**src/rtl/line_steer_if.sv**
```systemverilog
// line_steer_if: bus bundle for line_steer_ctrl.
// Ports (slave view): tick, en, DI, DL, DD in; duty_l[3:0], duty_r[3:0],
// m1d, m1r, m2d, m2r, state[2:0], lost out. The master view is the mirror.
interface line_steer_if;
    logic       tick;
    logic       en;
    logic       DI;
    logic       DL;
    logic       DD;
    logic [3:0] duty_l;
    logic [3:0] duty_r;
    logic       m1d;
    logic       m1r;
    logic       m2d;
    logic       m2r;
    logic [2:0] state;
    logic       lost;
    modport slave (
        input  tick, en, DI, DL, DD,
        output duty_l, duty_r, m1d, m1r, m2d, m2r, state, lost
    );
    modport master (
        output tick, en, DI, DL, DD,
        input  duty_l, duty_r, m1d, m1r, m2d, m2r, state, lost
    );
endinterface

```
**src/rtl/line_steer_ctrl.sv**
```systemverilog
// line_steer_ctrl: line-follower steering FSM with debounced sensors and motor decode.
// Ports: clk, rst_n (sync, active-low); bus (line_steer_if.slave):
//   tick, en, DI/DL/DD in; duty_l, duty_r, m1d/m1r, m2d/m2r, state, lost out.
// Optional search behaviour enabled by macro LINE_STEER_SEARCH_EN.
module line_steer_ctrl #(
    parameter int unsigned DEB_TICKS  = 4,
    parameter int unsigned LOST_TICKS = 64,
    parameter int unsigned STOP_TICKS = 255,
    parameter logic [3:0]  DUTY_FWD   = 4'd13,
    parameter logic [3:0]  DUTY_TURN  = 4'd6,
    parameter logic [3:0]  DUTY_PIVOT = 4'd9
) (
    input  logic         clk,
    input  logic         rst_n,
    line_steer_if.slave  bus
);
    typedef enum logic [2:0] {
        STOP   = 3'd0,
        FWD    = 3'd1,
        TURN_L = 3'd2,
        TURN_R = 3'd3
`ifdef LINE_STEER_SEARCH_EN
        ,
        SEARCH_L = 3'd4,
        SEARCH_R = 3'd5
`endif
    } state_t;

    logic [2:0] sync1, sync2;
    logic [2:0] cand, cand_d, acc, acc_d;
    logic [3:0] cnt, cnt_d;
    state_t     state_q, state_d;
    logic       side, side_d;

`ifdef LINE_STEER_SEARCH_EN
    logic [7:0] lcnt, lcnt_d, scnt, scnt_d;
    logic       lost_q, lost_d;
    logic       in_search;
`endif

    // Debounce: the accepted pattern is updated on the same tick the candidate
    // completes its hold, so the FSM steers from the freshly accepted value.
    always_comb begin
        cand_d = cand;
        cnt_d  = cnt;
        acc_d  = acc;
        if (bus.tick) begin
            if (sync2 != cand) begin
                cand_d = sync2;
                cnt_d  = 4'd0;
            end else if (cnt != 4'hf) begin
                cnt_d = cnt + 4'd1;
            end
            if (cnt_d == 4'(DEB_TICKS - 1))
                acc_d = cand_d;
        end
    end

    always_comb begin
        state_d = state_q;
        side_d  = side;
`ifdef LINE_STEER_SEARCH_EN
        lcnt_d    = lcnt;
        scnt_d    = scnt;
        lost_d    = lost_q;
        in_search = (state_q == SEARCH_L) || (state_q == SEARCH_R);
`endif
        if (!bus.en) begin
            state_d = STOP;
`ifdef LINE_STEER_SEARCH_EN
            lcnt_d = 8'd0;
            scnt_d = 8'd0;
            lost_d = 1'b0;
`endif
        end else if (bus.tick) begin
            case (acc_d)
                3'b010, 3'b111: state_d = FWD;
                3'b110, 3'b100: state_d = TURN_L;
                3'b011, 3'b001: state_d = TURN_R;
                default:        state_d = state_q;
            endcase
`ifdef LINE_STEER_SEARCH_EN
            lcnt_d = (acc_d != 3'b000) ? 8'd0 : (lcnt == 8'hff) ? lcnt : lcnt + 8'd1;
            scnt_d = (in_search && acc_d == 3'b000) ? ((scnt == 8'hff) ? scnt : scnt + 8'd1) : 8'd0;
            // Search is only entered from a running state; STOP keeps waiting on 000.
            if (acc_d == 3'b000) begin
                if (in_search && scnt_d >= 8'(STOP_TICKS))
                    state_d = STOP;
                else if (state_q inside {FWD, TURN_L, TURN_R} && lcnt_d >= 8'(LOST_TICKS))
                    state_d = side ? SEARCH_R : SEARCH_L;
            end
            // lost survives into STOP only when that STOP came from a search timeout.
            lost_d = (state_d == SEARCH_L) || (state_d == SEARCH_R) || (lost_q && state_d == STOP);
`endif
            side_d = (state_d == TURN_L) ? 1'b0 : (state_d == TURN_R) ? 1'b1 : side;
        end
    end

    always_ff @(posedge clk) begin
        if (!rst_n) begin
            sync1   <= 3'b000;
            sync2   <= 3'b000;
            cand    <= 3'b000;
            cnt     <= 4'd0;
            acc     <= 3'b000;
            state_q <= STOP;
            side    <= 1'b0;
        end else begin
            sync1   <= {bus.DI, bus.DL, bus.DD};
            sync2   <= sync1;
            cand    <= cand_d;
            cnt     <= cnt_d;
            acc     <= acc_d;
            state_q <= state_d;
            side    <= side_d;
        end
    end

`ifdef LINE_STEER_SEARCH_EN
    always_ff @(posedge clk) begin
        if (!rst_n) begin
            lcnt   <= 8'd0;
            scnt   <= 8'd0;
            lost_q <= 1'b0;
        end else begin
            lcnt   <= lcnt_d;
            scnt   <= scnt_d;
            lost_q <= lost_d;
        end
    end
    assign bus.lost = lost_q;
`else
    assign bus.lost = 1'b0;
`endif

    assign bus.state = state_q;

    // Each state drives at most one direction bit per motor.
    always_comb begin
        bus.duty_l = 4'd0;
        bus.duty_r = 4'd0;
        bus.m1d    = 1'b0;
        bus.m1r    = 1'b0;
        bus.m2d    = 1'b0;
        bus.m2r    = 1'b0;
        case (state_q)
            FWD: begin
                bus.duty_l = DUTY_FWD;
                bus.duty_r = DUTY_FWD;
                bus.m1d    = 1'b1;
                bus.m2d    = 1'b1;
            end
            TURN_L: begin
                bus.duty_l = DUTY_TURN;
                bus.duty_r = DUTY_FWD;
                bus.m1d    = 1'b1;
                bus.m2d    = 1'b1;
            end
            TURN_R: begin
                bus.duty_l = DUTY_FWD;
                bus.duty_r = DUTY_TURN;
                bus.m1d    = 1'b1;
                bus.m2d    = 1'b1;
            end
`ifdef LINE_STEER_SEARCH_EN
            SEARCH_L: begin
                bus.duty_l = DUTY_PIVOT;
                bus.duty_r = DUTY_PIVOT;
                bus.m1r    = 1'b1;
                bus.m2d    = 1'b1;
            end
            SEARCH_R: begin
                bus.duty_l = DUTY_PIVOT;
                bus.duty_r = DUTY_PIVOT;
                bus.m1d    = 1'b1;
                bus.m2r    = 1'b1;
            end
`endif
            default: ;
        endcase
    end
endmodule

```
**src/flat_wrapper.sv**
```systemverilog
// flat-port wrapper written by rule: the top's interface ports become plain ports
module line_steer_ctrl_flat 
#(
    parameter int unsigned DEB_TICKS  = 4,
    parameter int unsigned LOST_TICKS = 64,
    parameter int unsigned STOP_TICKS = 255,
    parameter logic [3:0]  DUTY_FWD   = 4'd13,
    parameter logic [3:0]  DUTY_TURN  = 4'd6,
    parameter logic [3:0]  DUTY_PIVOT = 4'd9
)
  (clk, rst_n, bus_tick, bus_en, bus_DI, bus_DL, bus_DD, bus_duty_l, bus_duty_r, bus_m1d, bus_m1r, bus_m2d, bus_m2r, bus_state, bus_lost);
  line_steer_if bus_i ();
  input  logic clk;
  input  logic rst_n;
  input wire logic [$bits(bus_i.tick)-1:0] bus_tick;
  input wire logic [$bits(bus_i.en)-1:0] bus_en;
  input wire logic [$bits(bus_i.DI)-1:0] bus_DI;
  input wire logic [$bits(bus_i.DL)-1:0] bus_DL;
  input wire logic [$bits(bus_i.DD)-1:0] bus_DD;
  output wire logic [$bits(bus_i.duty_l)-1:0] bus_duty_l;
  output wire logic [$bits(bus_i.duty_r)-1:0] bus_duty_r;
  output wire logic [$bits(bus_i.m1d)-1:0] bus_m1d;
  output wire logic [$bits(bus_i.m1r)-1:0] bus_m1r;
  output wire logic [$bits(bus_i.m2d)-1:0] bus_m2d;
  output wire logic [$bits(bus_i.m2r)-1:0] bus_m2r;
  output wire logic [$bits(bus_i.state)-1:0] bus_state;
  output wire logic [$bits(bus_i.lost)-1:0] bus_lost;
  assign bus_i.tick = bus_tick;
  assign bus_i.en = bus_en;
  assign bus_i.DI = bus_DI;
  assign bus_i.DL = bus_DL;
  assign bus_i.DD = bus_DD;
  assign bus_duty_l = bus_i.duty_l;
  assign bus_duty_r = bus_i.duty_r;
  assign bus_m1d = bus_i.m1d;
  assign bus_m1r = bus_i.m1r;
  assign bus_m2d = bus_i.m2d;
  assign bus_m2r = bus_i.m2r;
  assign bus_state = bus_i.state;
  assign bus_lost = bus_i.lost;
  line_steer_ctrl #(.DEB_TICKS(DEB_TICKS), .LOST_TICKS(LOST_TICKS), .STOP_TICKS(STOP_TICKS), .DUTY_FWD(DUTY_FWD), .DUTY_TURN(DUTY_TURN), .DUTY_PIVOT(DUTY_PIVOT)) u_core (.clk(clk), .rst_n(rst_n), .bus(bus_i));
endmodule
```
**config.mk**
```make
export PLATFORM = ihp-sg13g2
export DESIGN_NAME = line_steer_ctrl_flat
export DESIGN_NICKNAME = d
export VERILOG_FILES = /design/src/rtl/line_steer_if.sv /design/src/rtl/line_steer_ctrl.sv /design/src/flat_wrapper.sv
export SDC_FILE = /design/constraint.sdc
export NUM_CORES = 1
export LEC_CHECK = 0
export ABC_AREA = 1
export BUFFER_PORTS_ARGS = -buffer_cell sg13g2_buf_2
export CORE_MARGIN = 20
export CORE_UTILIZATION = 25
export CTS_CLUSTER_SIZE = 4
export DETAILED_ROUTE_END_ITERATION = 10
export PLACE_DENSITY = 0.41
export SYNTH_ARGS = -nofsm -noshare
export SYNTH_HDL_FRONTEND = slang
export SYNTH_SLANG_ARGS = --single-unit
```
**constraint.sdc**
```tcl
create_clock -name clk -period 1.4 [get_ports clk]
set_input_delay 0.07 -clock clk [delete_from_list [all_inputs] [get_ports clk]]
set_output_delay 0.07 -clock clk [all_outputs]
set_load 0.02 [all_outputs]
```
=== Word-level counts from Yosys, hierarchy flattened ===
Cells that the tools add are included.

* Memories kept: 0
* RAM bits: 0
* Bits in read-only memories: 0
* Bits of input ports: 7
* Bits in latches: 0
* Register bits after elaboration: 19

* Reductions and logical operators: 9
* Magnitude comparators: 0
* Add/sub/neg operators: 1
* Bitwise logic cells: 0
* Eq/ne operators: 12
* Divide/modulo/power cells: 0
* Muxes and demuxes: 10
* Shifts and indexed selects: 0
* Multiply operators: 0

{| class="wikitable"
|+ Operators with widths
! operator !! number
|-
| $pmux 4 s2 || 2
|-
| $eq 3x2->1 const B || 4
|-
| $mux 4 || 3
|-
| $reduce_or 2->1 || 5
|-
| $eq 3x3->1 const B || 3
|-
| $mux 3 || 3
|-
| $pmux 3 s3 || 1
|-
| $eq 3x1->1 const B || 2
|-
| $add 4x1->4 const B || 1
|-
| $eq 4x2->1 const B || 1
|-
| $ne 4x4->1 const B || 1
|-
| $reduce_and 2->1 || 2
|-
| $ne 3x3->1 || 1
|-
| $reduce_bool 3->1 || 1
|-
| $reduce_or 3->1 || 1
|-
| $mux 1 || 1
|}

=== Longest topological paths before layout ===
Gate-level depths: netlist (run 1).

* Depth after elaboration: 11
* Gate-level depth with buffers: 11
* Mapped depth without buffers: 11

=== Least setup slack after synthesis (run 1) ===
No wires, ideal clock.

* Path kind: flip-flop to flip-flop
* Start: reg u_core.cnt[0]
* End: reg u_core.state_q[0] (netlist: u_core.bus.state[0])
* Path slack: 0.333 ns
* Setup time: 0.121 ns
* Arrival: 0.946 ns
* Period minus slack after synthesis: 1.067 ns
* Buffers on the path: 0
* Data required time: 1.279 ns
* Stages on the path, launching flop included: 10
* Cells stage by stage: dfrbpq_1 > nand2_1 > nor2_2 > a21oi_1 > nor2_2 > nand3_1 > nand2_2 > nor2b_2 > nor2_2 > nor2b_2

* Cells in the longest elaborated chain, start to end: 11

{| class="wikitable"
|+ RTL lines
! item !! RTL line !! RTL
|-
| start, declared || line_steer_ctrl.sv:31 || <nowiki>logic [3:0] cnt, cnt_d;</nowiki>
|-
| start signal, assigned || line_steer_ctrl.sv:112 || <nowiki>cnt <= cnt_d;</nowiki>
|-
| $add 4x1->4 or $ne 4x4->1 (tied branches) || line_steer_ctrl.sv:52, line_steer_ctrl.sv:51 ||
|-
| $mux 4 (*) || line_steer_ctrl.sv:51 || <nowiki>end else if (cnt != 4'hf) begin</nowiki>
|-
| $mux 4 (*) || line_steer_ctrl.sv:48 || <nowiki>if (sync2 != cand) begin</nowiki>
|-
| $mux 4 (*) || line_steer_ctrl.sv:47 || <nowiki>if (bus.tick) begin</nowiki>
|-
| $eq 4x2->1 (*) || line_steer_ctrl.sv:54 || <nowiki>if (cnt_d == 4'(DEB_TICKS - 1))</nowiki>
|-
| $mux 3 (*) || line_steer_ctrl.sv:54 ||
|-
| $mux 3 (*) || line_steer_ctrl.sv:47 ||
|-
| $eq 3x2->1 (tied with other cells) || line_steer_ctrl.sv:76 || <nowiki>case (acc_d)</nowiki>
|-
| $reduce_or 2->1 || line_steer_ctrl.sv:76 ||
|-
| $reduce_bool 3->1 (no source line) || -- ||
|-
| $reduce_and 2->1 (no source line) || -- ||
|-
| end signal, assigned || line_steer_ctrl.sv:114 || <nowiki>state_q <= state_d;</nowiki>
|-
| end, declared || line_steer_ctrl.sv:32 || <nowiki>state_t state_q, state_d;</nowiki>
|}

Mark *: on every way between the ends. The rest lies on a longest branch, timed or not. The select of a mux whose other input is x is not followed.
A chain may end at the register's enable or synchronous reset.

=== Worst setup path in the final report (run 1) ===
* Start: reg u_core.cnt[0]
* End: reg u_core.state_q[1] (netlist: u_core.bus.state[1])

Same word-level chain as after synthesis.

==> summary.txt, run 1 <==
Floorplan
  – Num rows: 21
  – Ports: 23
  – Well Taps: 0
  – Core area: 6550 µm²
  – Die height: 123 µm
  – DIE WIDTH: 123 µm
  – Initial Util: 0.262
  – Die ar.: 15,100 µm²

Timing
  – Hold WS: roughly 0.028 ns
  – Setup TNS: 0 ns
  – Worst-margin pin slew: about 0.19 ns
  – Final Critical Period: ~1.2 ns
  – RSZ-0062 raised after global routing: no
  – Final Max Tran Viols: 0
  – # setup viols final: 0
  – Relative slew slack: 0.926
  – Peak Freq: 827 MHz
  – Final Cycle Share: 0.864
  – Final Worst Setup Slack: ~0.19 ns
  – Max-fanout violation count: 0
  – Final hold violation count: 0
  – Final Skew: about 0.0029 ns

Run status
  – Status: finished clean

Synthesis
  – Post-Syn Instances: around 120
  – Cell taking the most area after synthesis: dfrbpq_1
  – Synth top area share: 0.513
  – Avg Inst Size Synth: about 15 µm²
  – Register bit total from synthesis: 18
  – Count of cell types in the netlist: 21
  – Register area share after synthesis: 0.513
  – Post-synthesis cell area: roughly 1700 µm²
  – Ys Warns: 1
  – Top cells by area, synth: dfrbpq_1, inv_1, nand2_1, a21oi_1, buf_1

Cells and area
  – Area delta synth->final: 18.5%
  – Commonest non-fill, non-tap cells in the layout: inv_1, buf_2, dfrbpq_1, tiehi, nand2_1
  – Layout cell share with drive strength beyond 1: 0.237
  – # diodes: 0
  – Commonest non-fill, non-tap cell in the layout: inv_1
  – Fin util: 0.311
  – NumNets Final: 159

Route
  – Total Routed Length: approximately 2700 µm
  – Mean routed wirelength per cell: roughly 18 µm
  – Post-route ant nets: 0
  – Drt pass-1 iters: 3
  – Drt drc: 0
  – DR vias/cell: around 4.7
  – Via count: around 700
  – DR iter-0 viols: 19

Clock tree
  – CTS tree: done
  – H-tree Lvls: 2
  – Hold Buf Count CTS: 0
  – Clock tree buffer depth: 2
  – Post-cts resize count: 0
  – Clock-pin slew on the worst setup and hold paths: 0.04 ns
  – Root Buffer: buf_4
  – Skew-Pair Late Insertion Delay: approximately 0.19 ns
  – CTS sink cnt: 18
  – Setup Buffers After CTS: 0
  – Num CTS Buffers: 5

Critical path
  – FF-to-FF Start: u_core.cnt[0]$_SDFFE_PN0P_
  – Req. time, crit path: approximately 1.5 ns
  – Worst r2r path cells: 10
  – CP endpoint kind: register
  – Reg-to-reg endpoint: u_core.bus.state[1]$_SDFFE_PN0P_
  – Crit path DAT: 1.27 ns
  – Crit path launch type: register
  – R2R setup slack: approximately 0.19 ns
  – Crit path kind: reg -> reg
  – Worst-path maximum fanout: 5

Place
  – IO Port Bufs: 18
  – Gpl congestion: 0.544
  – Place WS: about 0.21 ns
  – HPWL after detailed placement: 2230 µm

Power and ir drop
  – Internal: 0.000876 W
  – Register share of total power: 0.689
  – Sw frac: 0.165
  – Total power: 0.00105 W
  – LEAKAGE: 286 nW
  – Gate power share: 0.071
  – Peak VDD IR: roughly 3.8 mV
  – Clock power share: 0.240
  – Pwr dens: around 500 nW/µm²
  – Sw Pwr: between 0.00015 and 0.0002 W

Global routing
  – Global route overflow: 0
  – GRT Overall Usage: 0.0277
  – Vias in the first global route: 784
  – First-pass GRT wire length: between 4000 and 5000 µm
  – Initial antenna violation count: 0
  – Largest net degree at the start of global routing: 9

Run
  – Count of max-cap constraint violations: 0

Min path
  – Hold Crit Start: bus_DL
  – Worst hold-check path type: in -> reg
  – Hold EP: u_core.sync1[1]$_SDFF_PN0_
  – Hold path cells: 3
[layout make-up]
| cell class | count | area [µm²] |
|---|---|---|
| Timing Repair Buffer | 21 | 185 |
| Inverter | 20 | 109 |
| Sequential cell | 18 | 882 |
| Fill cell | 457 | 4520 |
| Multi-Input combinational cell | 64 | 619 |
| Tie cell | 22 | 160 |
| Clock inverter | 2 | 10.9 |
| Clock buffer | 5 | 72.6 |
[synthesized netlist by cell type]
cell type   n
nand3_1     9
xor2_1      1
dfrbpq_1   18
nor3_1      1
o21ai_1     5
buf_2       1
and3_1      1
a21oi_1    11
nand2_1    14
nand2b_1    2
inv_1      20
buf_1      12
nor2_2      5
xnor2_1     4
tielo       1
a21oi_2     1
tiehi       1
nor2b_2     2
nand2_2     5
nor2_1      2
a221oi_1    1
[per-stage QoR]
stage,cell area [µm²],std cells
3_3_place_gp,1950,145
2_1_floorplan,1870,137
5_1_grt,2040,152
3_5_place_dp,1950,145
6_report,2040,152
4_1_cts,2040,152
[worst max path at each step]
stage | startpoint | endpoint | cells after the start
6_report | u_core.cnt[0]$_SDFFE_PN0P_ | u_core.bus.state[1]$_SDFFE_PN0P_ | 10
5_1_grt | u_core.cnt[0]$_SDFFE_PN0P_ | u_core.bus.state[1]$_SDFFE_PN0P_ | 9
4_1_cts | u_core.cnt[0]$_SDFFE_PN0P_ | u_core.bus.state[1]$_SDFFE_PN0P_ | 9
3_5_place_dp | u_core.cnt[0]$_SDFFE_PN0P_ | u_core.bus.state[0]$_SDFFE_PN0P_ | 9
3_3_place_gp | u_core.cnt[0]$_SDFFE_PN0P_ | u_core.bus.state[0]$_SDFFE_PN0P_ | 9
2_1_floorplan | u_core.cnt[0]$_SDFFE_PN0P_ | u_core.bus.state[0]$_SDFFE_PN0P_ | 9
[power groups by stage]
stage,clock network [W],registers [W],logic (W)
global placement,0,0.000731,0.0000750
floorplan,0,0.000729,0.0000582
global route,0.000285,0.000724,0.0000859
CTS,0.000271,0.000723,0.0000753
detailed placement,0,0.000731,0.0000750
finish,0.000252,0.000723,0.0000746
[flip-flops by register name, summed over array words and instances, names as in the netlist]
name and count:
u_core.sync2 3, u_core.acc 3, u_core.cand 3, u_core.sync1 3, u_core.bus.state 2, u_core.cnt 4
[layer usage]
| metal | GRT usage | wire length (µm) |
|---|---|---|
| Metal3 | 0.0457 | 1280 |
| Metal5 | 0 | 0 |
| Metal4 | 0.000618 | 26 |
| Metal2 | 0.0674 | 1440 |
[critical path: stages (launching register included)]
cell and delay (ns):
dfrbpq_1 0.23, nand2_1 0.08, nor2_2 0.10, a21oi_1 0.10, nor2_2 0.12, nand3_1 0.16, nand2_1 0.08, nand2_2 0.05
nor2_2 0.07, nor2_2 0.04, a21oi_2 0.05
[cell families (layout without fill, tap and decap cells)]
kind of cell,Yosys count,count (layout),synth area share
AO/OA/AOI/OAI,18,18,0.101
other,2,22,0.00844
buffers and inverters,33,48,0.119
flip-flops,18,18,0.513
AND/OR/NAND/NOR,41,41,0.216
XOR/XNOR,5,5,0.0422
No activity file was read; power rests on OpenSTA's default activity.
==> run 2: changes to the inputs <==
--- a/config.mk
+++ b/config.mk
@@ -8,10 +8,10 @@
 export ABC_AREA = 1
 export BUFFER_PORTS_ARGS = -buffer_cell sg13g2_buf_2
 export CORE_MARGIN = 20
-export CORE_UTILIZATION = 25
+export CORE_UTILIZATION = 40
 export CTS_CLUSTER_SIZE = 4
 export DETAILED_ROUTE_END_ITERATION = 10
-export PLACE_DENSITY = 0.41
+export PLACE_DENSITY = 0.6
 export SYNTH_ARGS = -nofsm -noshare
 export SYNTH_HDL_FRONTEND = slang
 export SYNTH_SLANG_ARGS = --single-unit
==> run 2 against run 1 <==
  * Final cell count grew 1.3%
  * Sequential share of layout area shrank 0.12 points
  * Maximum frequency shrank 0.33%
  * Non-clock buffer count grew 2
  * Core utilization grew 21 points
  * Cell area grew 0.27%
  * Sequential power is essentially flat
  * Hold slack is essentially flat
  * Combinational power grew 4.6%
==> summary.txt, run 2 (synthesis gave the netlist of run 1 again) <==
Floorplan
  – Initial Util: 0.436
  – Die height: approximately 110 µm
  – Well Taps: 0
  – Core area: 3950 µm²
  – Num rows: 16
  – DIE WIDTH: 106 µm
  – Ports: 23
  – Die ar.: 11,100 µm²

Place
  – HPWL after detailed placement: ~2300 µm
  – Placed Cells: 145
  – IO Port Bufs: 18
  – Gpl congestion: between 0.5 and 0.6
  – Post-DP Area: 1950 µm²

Global routing
  – GRT Overall Usage: 0.0378
  – First-pass GRT wire length: between 4000 and 5000 µm
  – Largest net degree at the start of global routing: 9
  – Initial antenna violation count: 0
  – Vias in the first global route: 730
  – Global route overflow: 0

Timing
  – Final Critical Period: roughly 1.2 ns
  – Worst-margin pin slew: about 0.18 ns
  – Final hold violation count: 0
  – Setup TNS: 0 ns
  – Max-fanout violation count: 0
  – # setup viols final: 0
  – Hold WS: 0.0274 ns
  – Final Cycle Share: 0.867
  – Peak Freq: about 800 MHz
  – Final Skew: ~0.004 ns
  – RSZ-0062 raised after global routing: no
  – Final Max Tran Viols: 0
  – Relative slew slack: 0.930

Critical path
  – R2R setup slack: between 0.15 and 0.2 ns
  – Bufs and invs on worst path: 0
  – Crit path kind: reg -> reg
  – Most frequent CP cell: nor2_2
  – Critical path depth: 9
  – Worst-path maximum fanout: 5
  – Crit path max-delay family: simple AND/OR/NAND/NOR gates
  – CP endpoint kind: register
  – Crit path launch type: register
  – Crit path DAT: around 1.3 ns
  – Cell chain of the critical path: nand2_1 -> nor2_2 -> a21oi_1 -> nor2_2 -> nand3_1 -> nand2_2 -> nor2b_2 -> nor2_2 -> nor2b_2
  – Crit-path max cell delay: around 0.24 ns
  – Req. time, crit path: 1.48 ns
  – Worst r2r path cells: 9
  – Slowest cell on the critical path: dfrbpq_1

Route
  – DR iter-0 viols: 32
  – DR vias/cell: approximately 4.7
  – Post-route ant nets: 0
  – Mean routed wirelength per cell: 18.1 µm
  – Drt drc: 0
  – Via count: between 700 and 800
  – Wire length on Metal3: 1300 µm
  – Routed Metal2 length: between 1000 and 1500 µm
  – Total Routed Length: 2790 µm
  – Metal4 WL: between 30 and 40 µm
  – Drt pass-1 iters: 4

Clock tree
  – Num CTS Buffers: 5
  – Skew-Pair Late Insertion Delay: between 0.15 and 0.2 ns
  – Setup Buffers After CTS: 0
  – Hold Buf Count CTS: 0
  – H-tree Lvls: 2
  – Post-cts resize count: 0
  – CTS sink cnt: 18
  – CTS tree: done
  – Root Buffer: buf_2
  – Clock tree buffer depth: 2
  – Clock-pin slew on the worst setup and hold paths: around 0.050 ns

Cells and area
  – Fin cells: ~150
  – Layout cell share with drive strength beyond 1: 0.234
  – Top reg by flops: u_core.cnt
  – # diodes: 0
  – Commonest non-fill, non-tap cell in the layout: buf_2
  – Cell area after layout: 2040 µm²
  – Number of flip-flops under the largest register name: 4
  – Area delta synth->final: 18.8%
  – NumNets Final: roughly 160
  – # fillers: roughly 240
  – Commonest non-fill, non-tap cells in the layout: buf_2, inv_1, dfrbpq_1, tiehi, nand2_1

Power and ir drop
  – Pwr dens: about 480 nW/µm²
  – LEAKAGE: 125 nW
  – Sw Pwr: 0.000171 W
  – Clock power share: 0.191
  – Peak VDD IR: about 3.0 mV
  – Register share of total power: 0.730
  – Sw frac: 0.173
  – Internal: 0.000816 W
  – Gate power share: 0.079

Min path
  – Hold path cells: 3
  – Worst hold-check path type: in -> reg

Run status
  – Status: finished clean

Run
  – Count of max-cap constraint violations: 0
[run 2: cell types whose count changed in the layout (fill, tap and decap cells not counted)]
cell	change
buf_4	-5
buf_2	+5
dlygate4sd3_1	+2
[run 2: per-stage QoR]
step | total power, W | utilization | setup slack [ns]
after CTS | 0.000993 | 0.509 | 0.181
final | 0.000987 | 0.517 | 0.187
after global placement | 0.000804 | 0.495 | 0.232
after floorplan | 0.000787 | - | 0.333
after global routing | 0.00103 | 0.517 | 0.0543
after detailed placement | 0.000806 | 0.495 | 0.209
[run 2: final timing paths]
| kind | from | to |
|---|---|---|
| setup / recovery | u_core.cnt[0]$_SDFFE_PN0P_ | u_core.bus.state[0]$_SDFFE_PN0P_ |
| hold / removal | bus_DD | u_core.sync1[0]$_SDFF_PN0_ |
| setup reg to reg | u_core.cnt[0]$_SDFFE_PN0P_ | u_core.bus.state[0]$_SDFFE_PN0P_ |
| hold reg to reg | u_core.sync1[1]$_SDFF_PN0_ | u_core.sync2[1]$_SDFF_PN0_ |
[run 2: layout make-up]
class	count	area, µm²	share of cell area
Clock buffer	5	45.4	0.0222
Clock inverter	2	10.9	0.00533
Inverter	20	109	0.0533
Multi-Input combinational cell	64	619	0.303
Sequential cell	18	882	0.432
Tie cell	22	160	0.0782
Timing Repair Buffer	23	218	0.107
[run 2: worst register-to-register path, stage delays in order, from the launching register on]
cell and delay (ns):
dfrbpq_1 0.24, nand2_1 0.08, nor2_2 0.10, a21oi_1 0.10, nor2_2 0.12, nand3_1 0.15
nand2_2 0.07, nor2b_2 0.13, nor2_2 0.04, nor2b_2 0.08
[run 2: layer usage]
layer	vias to the layer above	GRT usage	part of all wire
Metal2	296	0.0950	0.52
Metal3	9	0.0608	0.46
Metal1	415	-	-
Metal5	-	0	0
Metal4	0	0	0.012
[run 2: power groups by stage]
stage	Combinational [W]	Sequential, W	Clock [W]
floorplan	0.0000582	0.000729	0
global route	0.0000884	0.000720	0.000220
CTS	0.0000746	0.000720	0.000199
finish	0.0000780	0.000720	0.000189
global placement	0.0000732	0.000731	0
detailed placement	0.0000743	0.000731	0
==> run 3: changes to the inputs <==
--- a/config.mk
+++ b/config.mk
@@ -11,7 +11,7 @@
 export CORE_UTILIZATION = 40
 export CTS_CLUSTER_SIZE = 4
 export DETAILED_ROUTE_END_ITERATION = 10
-export PLACE_DENSITY = 0.6
+export PLACE_DENSITY = 0.63
 export SYNTH_ARGS = -nofsm -noshare
 export SYNTH_HDL_FRONTEND = slang
 export SYNTH_SLANG_ARGS = --single-unit
==> constraint.sdc (replaced) <==
create_clock -name clk -period 1.1 [get_ports clk]
set_input_delay 0.055 -clock clk [delete_from_list [all_inputs] [get_ports clk]]
set_output_delay 0.055 -clock clk [all_outputs]
set_load 0.02 [all_outputs]
==> run 3 against run 2 <==
  * The run now ends with negative setup slack unresolved
  * Flip-flop and latch count stayed put
  * Cell area is 8.3% higher
  * Sequential share of layout area decreased by 2.6 points
  * Power up 30%
==> summary.txt, run 3 (synthesis gave the netlist of run 1 again) <==
Global routing
  – Global route overflow: 0
  – First-pass GRT wire length: 4860 µm
  – Initial antenna violation count: 0
  – Largest net degree at the start of global routing: 9
  – Vias in the first global route: approximately 800
  – GRT Overall Usage: 0.0412

Power and ir drop
  – Total power: around 0.0013 W
  – Peak VDD IR: 5.06 mV
  – Pwr dens: between 500 and 600 nW/µm²
  – LEAKAGE: roughly 120 nW

Route
  – DR vias/cell: between 4 and 5
  – Drt drc: 0
  – DR iter-0 viols: 45
  – Via count: 785
  – Total Routed Length: just under 3000 µm
  – Drt pass-1 iters: 4
  – Metal4 WL: 41 µm
  – Post-route ant nets: 0
  – Routed Metal2 length: approximately 1800 µm
  – Mean routed wirelength per cell: approximately 17 µm
  – Wire length on Metal3: between 1000 and 1500 µm

Cells and area
  – Area delta synth->final: 28.6%
  – Commonest non-fill, non-tap cell in the layout: buf_2
  – Layout cell share with drive strength beyond 1: 0.285
  – Cell area after layout: approximately 2200 µm²
  – NumNets Final: around 180
  – Fin util: 0.560
  – Fin cells: approximately 170
  – Top reg by flops: u_core.cnt
  – Commonest non-fill, non-tap cells in the layout: buf_2, inv_1, buf_1
  – Number of flip-flops under the largest register name: 4
  – # diodes: 0

Clock tree
  – Num CTS Buffers: 5
  – Root Buffer: buf_2
  – Skew-Pair Late Insertion Delay: around 0.19 ns
  – H-tree Lvls: 2
  – Clock-pin slew on the worst setup and hold paths: roughly 0.060 ns
  – Clock tree buffer depth: 2
  – CTS sink cnt: 18
  – CTS tree: done

Critical path
  – Crit path launch type: register
  – Cell chain of the critical path: xnor2_1 -> nand3_1 -> nor2_2 -> nand3_1 -> nand2_2 -> nor2b_2 -> nor2_2 -> a21oi_2
  – Worst-path maximum fanout: 5
  – R2R setup slack: -0.05 ns
  – CP endpoint kind: register
  – Crit path max-delay family: simple AND/OR/NAND/NOR gates
  – Crit-path max cell delay: 0.20 ns
  – Crit path kind: reg -> reg
  – Slowest cell on the critical path: dfrbpq_2
  – Crit path DAT: between 1 and 1.5 ns
  – Req. time, crit path: about 1.2 ns
  – Bufs and invs on worst path: 0

Place
  – IO Port Bufs: 18
  – HPWL after detailed placement: ~2300 µm
  – Placed Cells: ~160
  – Gpl congestion: ~0.47
  – Post-DP Area: about 2000 µm²

Timing
  – Worst-margin pin slew: between 0.1 and 0.15 ns
  – Final Critical Period: 1.15 ns
  – Final Worst Setup Slack: -0.0529 ns
  – Relative slew slack: 0.942
  – Setup TNS: -0.104 ns
  – RSZ-0062 raised after global routing: yes
  – Final hold violation count: 0
  – Final Max Tran Viols: 0
  – Final Skew: 0.00465 ns
  – Peak Freq: 867 MHz
  – Max-fanout violation count: 0
  – Final Cycle Share: 1.05
  – # setup viols final: 2

Run status
  – Status: finished, violations left
  – Failing checks: negative setup slack

Floorplan
  – Die ar.: 11,100 µm²
  – DIE WIDTH: approximately 110 µm
  – Core area: ~3900 µm²
  – Initial Util: 0.436
  – Well Taps: 0
  – Ports: 23
  – Die height: roughly 110 µm
  – Num rows: 16

Min path
  – Worst hold-check path type: in -> reg

Run
  – Count of max-cap constraint violations: 0
[run 3: report_power, final]
group / total [W] / internal [W] / switching [W]
Clock: 0.000239 / 0.0000957 / 0.000143
Combinational: 0.000119 / 0.0000486 / 0.0000707
Sequential: 0.000920 / 0.000911 / 0.00000931
[run 3: per-stage QoR]
stage                     worst slack (ns)  hold slack, ns
final                              -0.0529          0.0103
after global routing                -0.122         0.00319
after CTS                          -0.0262         0.00267
after detailed placement           -0.0534           0.208
after global placement             -0.0387           0.207
after floorplan                     0.0331           0.138
[run 3: worst register-to-register path: cells and delay by family (launching register included)]
family	cells	stage delay, ns
xor gates and xnor gates	1	0.09
DFF	1	0.20
AOI/OAI and AO/OA	1	0.06
and+or+nand+nor	6	0.69
[run 3: layout make-up]
type                            count  area, µm²
Sequential cell                    18        896
Tie cell                           22        160
Clock buffer                        5       45.4
Fill cell                         234       1740
Multi-Input combinational cell     64        642
Clock inverter                      2       10.9
Timing Repair Buffer               41        348
Inverter                           20        109
[run 3: routing by layer]
layer,global-route usage,vias up,part of all wire
Metal3,0.0612,8,0.37
Metal1,-,452,-
Metal5,0,-,0
Metal4,0,0,0.014
Metal2,0.110,325,0.62
[run 3: timing repair]
| action | CTS | global route |
|---|---|---|
| hold endpoints to repair | 1 | 1 |
| pin swaps | 6 | 8 |
| endpoints found under the setup margin | 2 | 4 |
| cloned | 0 | 0 |
| gates resized for setup | 6 | 7 |
| hold buffers | 1 | 1 |
| setup buffers | 4 | 5 |
[run 3: path summary, 6_finish.rpt]
| kind | cells after the start | end | from |
|---|---|---|---|
| worst max register to register | 8 | u_core.bus.state[1]$_SDFFE_PN0P_ | u_core.cand[1]$_SDFFE_PN0P_ |
| worst min-delay path | 3 | u_core.sync1[1]$_SDFF_PN0_ | bus_DL |
| worst max-delay path | 8 | u_core.bus.state[1]$_SDFFE_PN0P_ | u_core.cand[1]$_SDFFE_PN0P_ |
| worst min register to register | 2 | u_core.sync2[0]$_SDFF_PN0_ | u_core.sync1[0]$_SDFF_PN0_ |
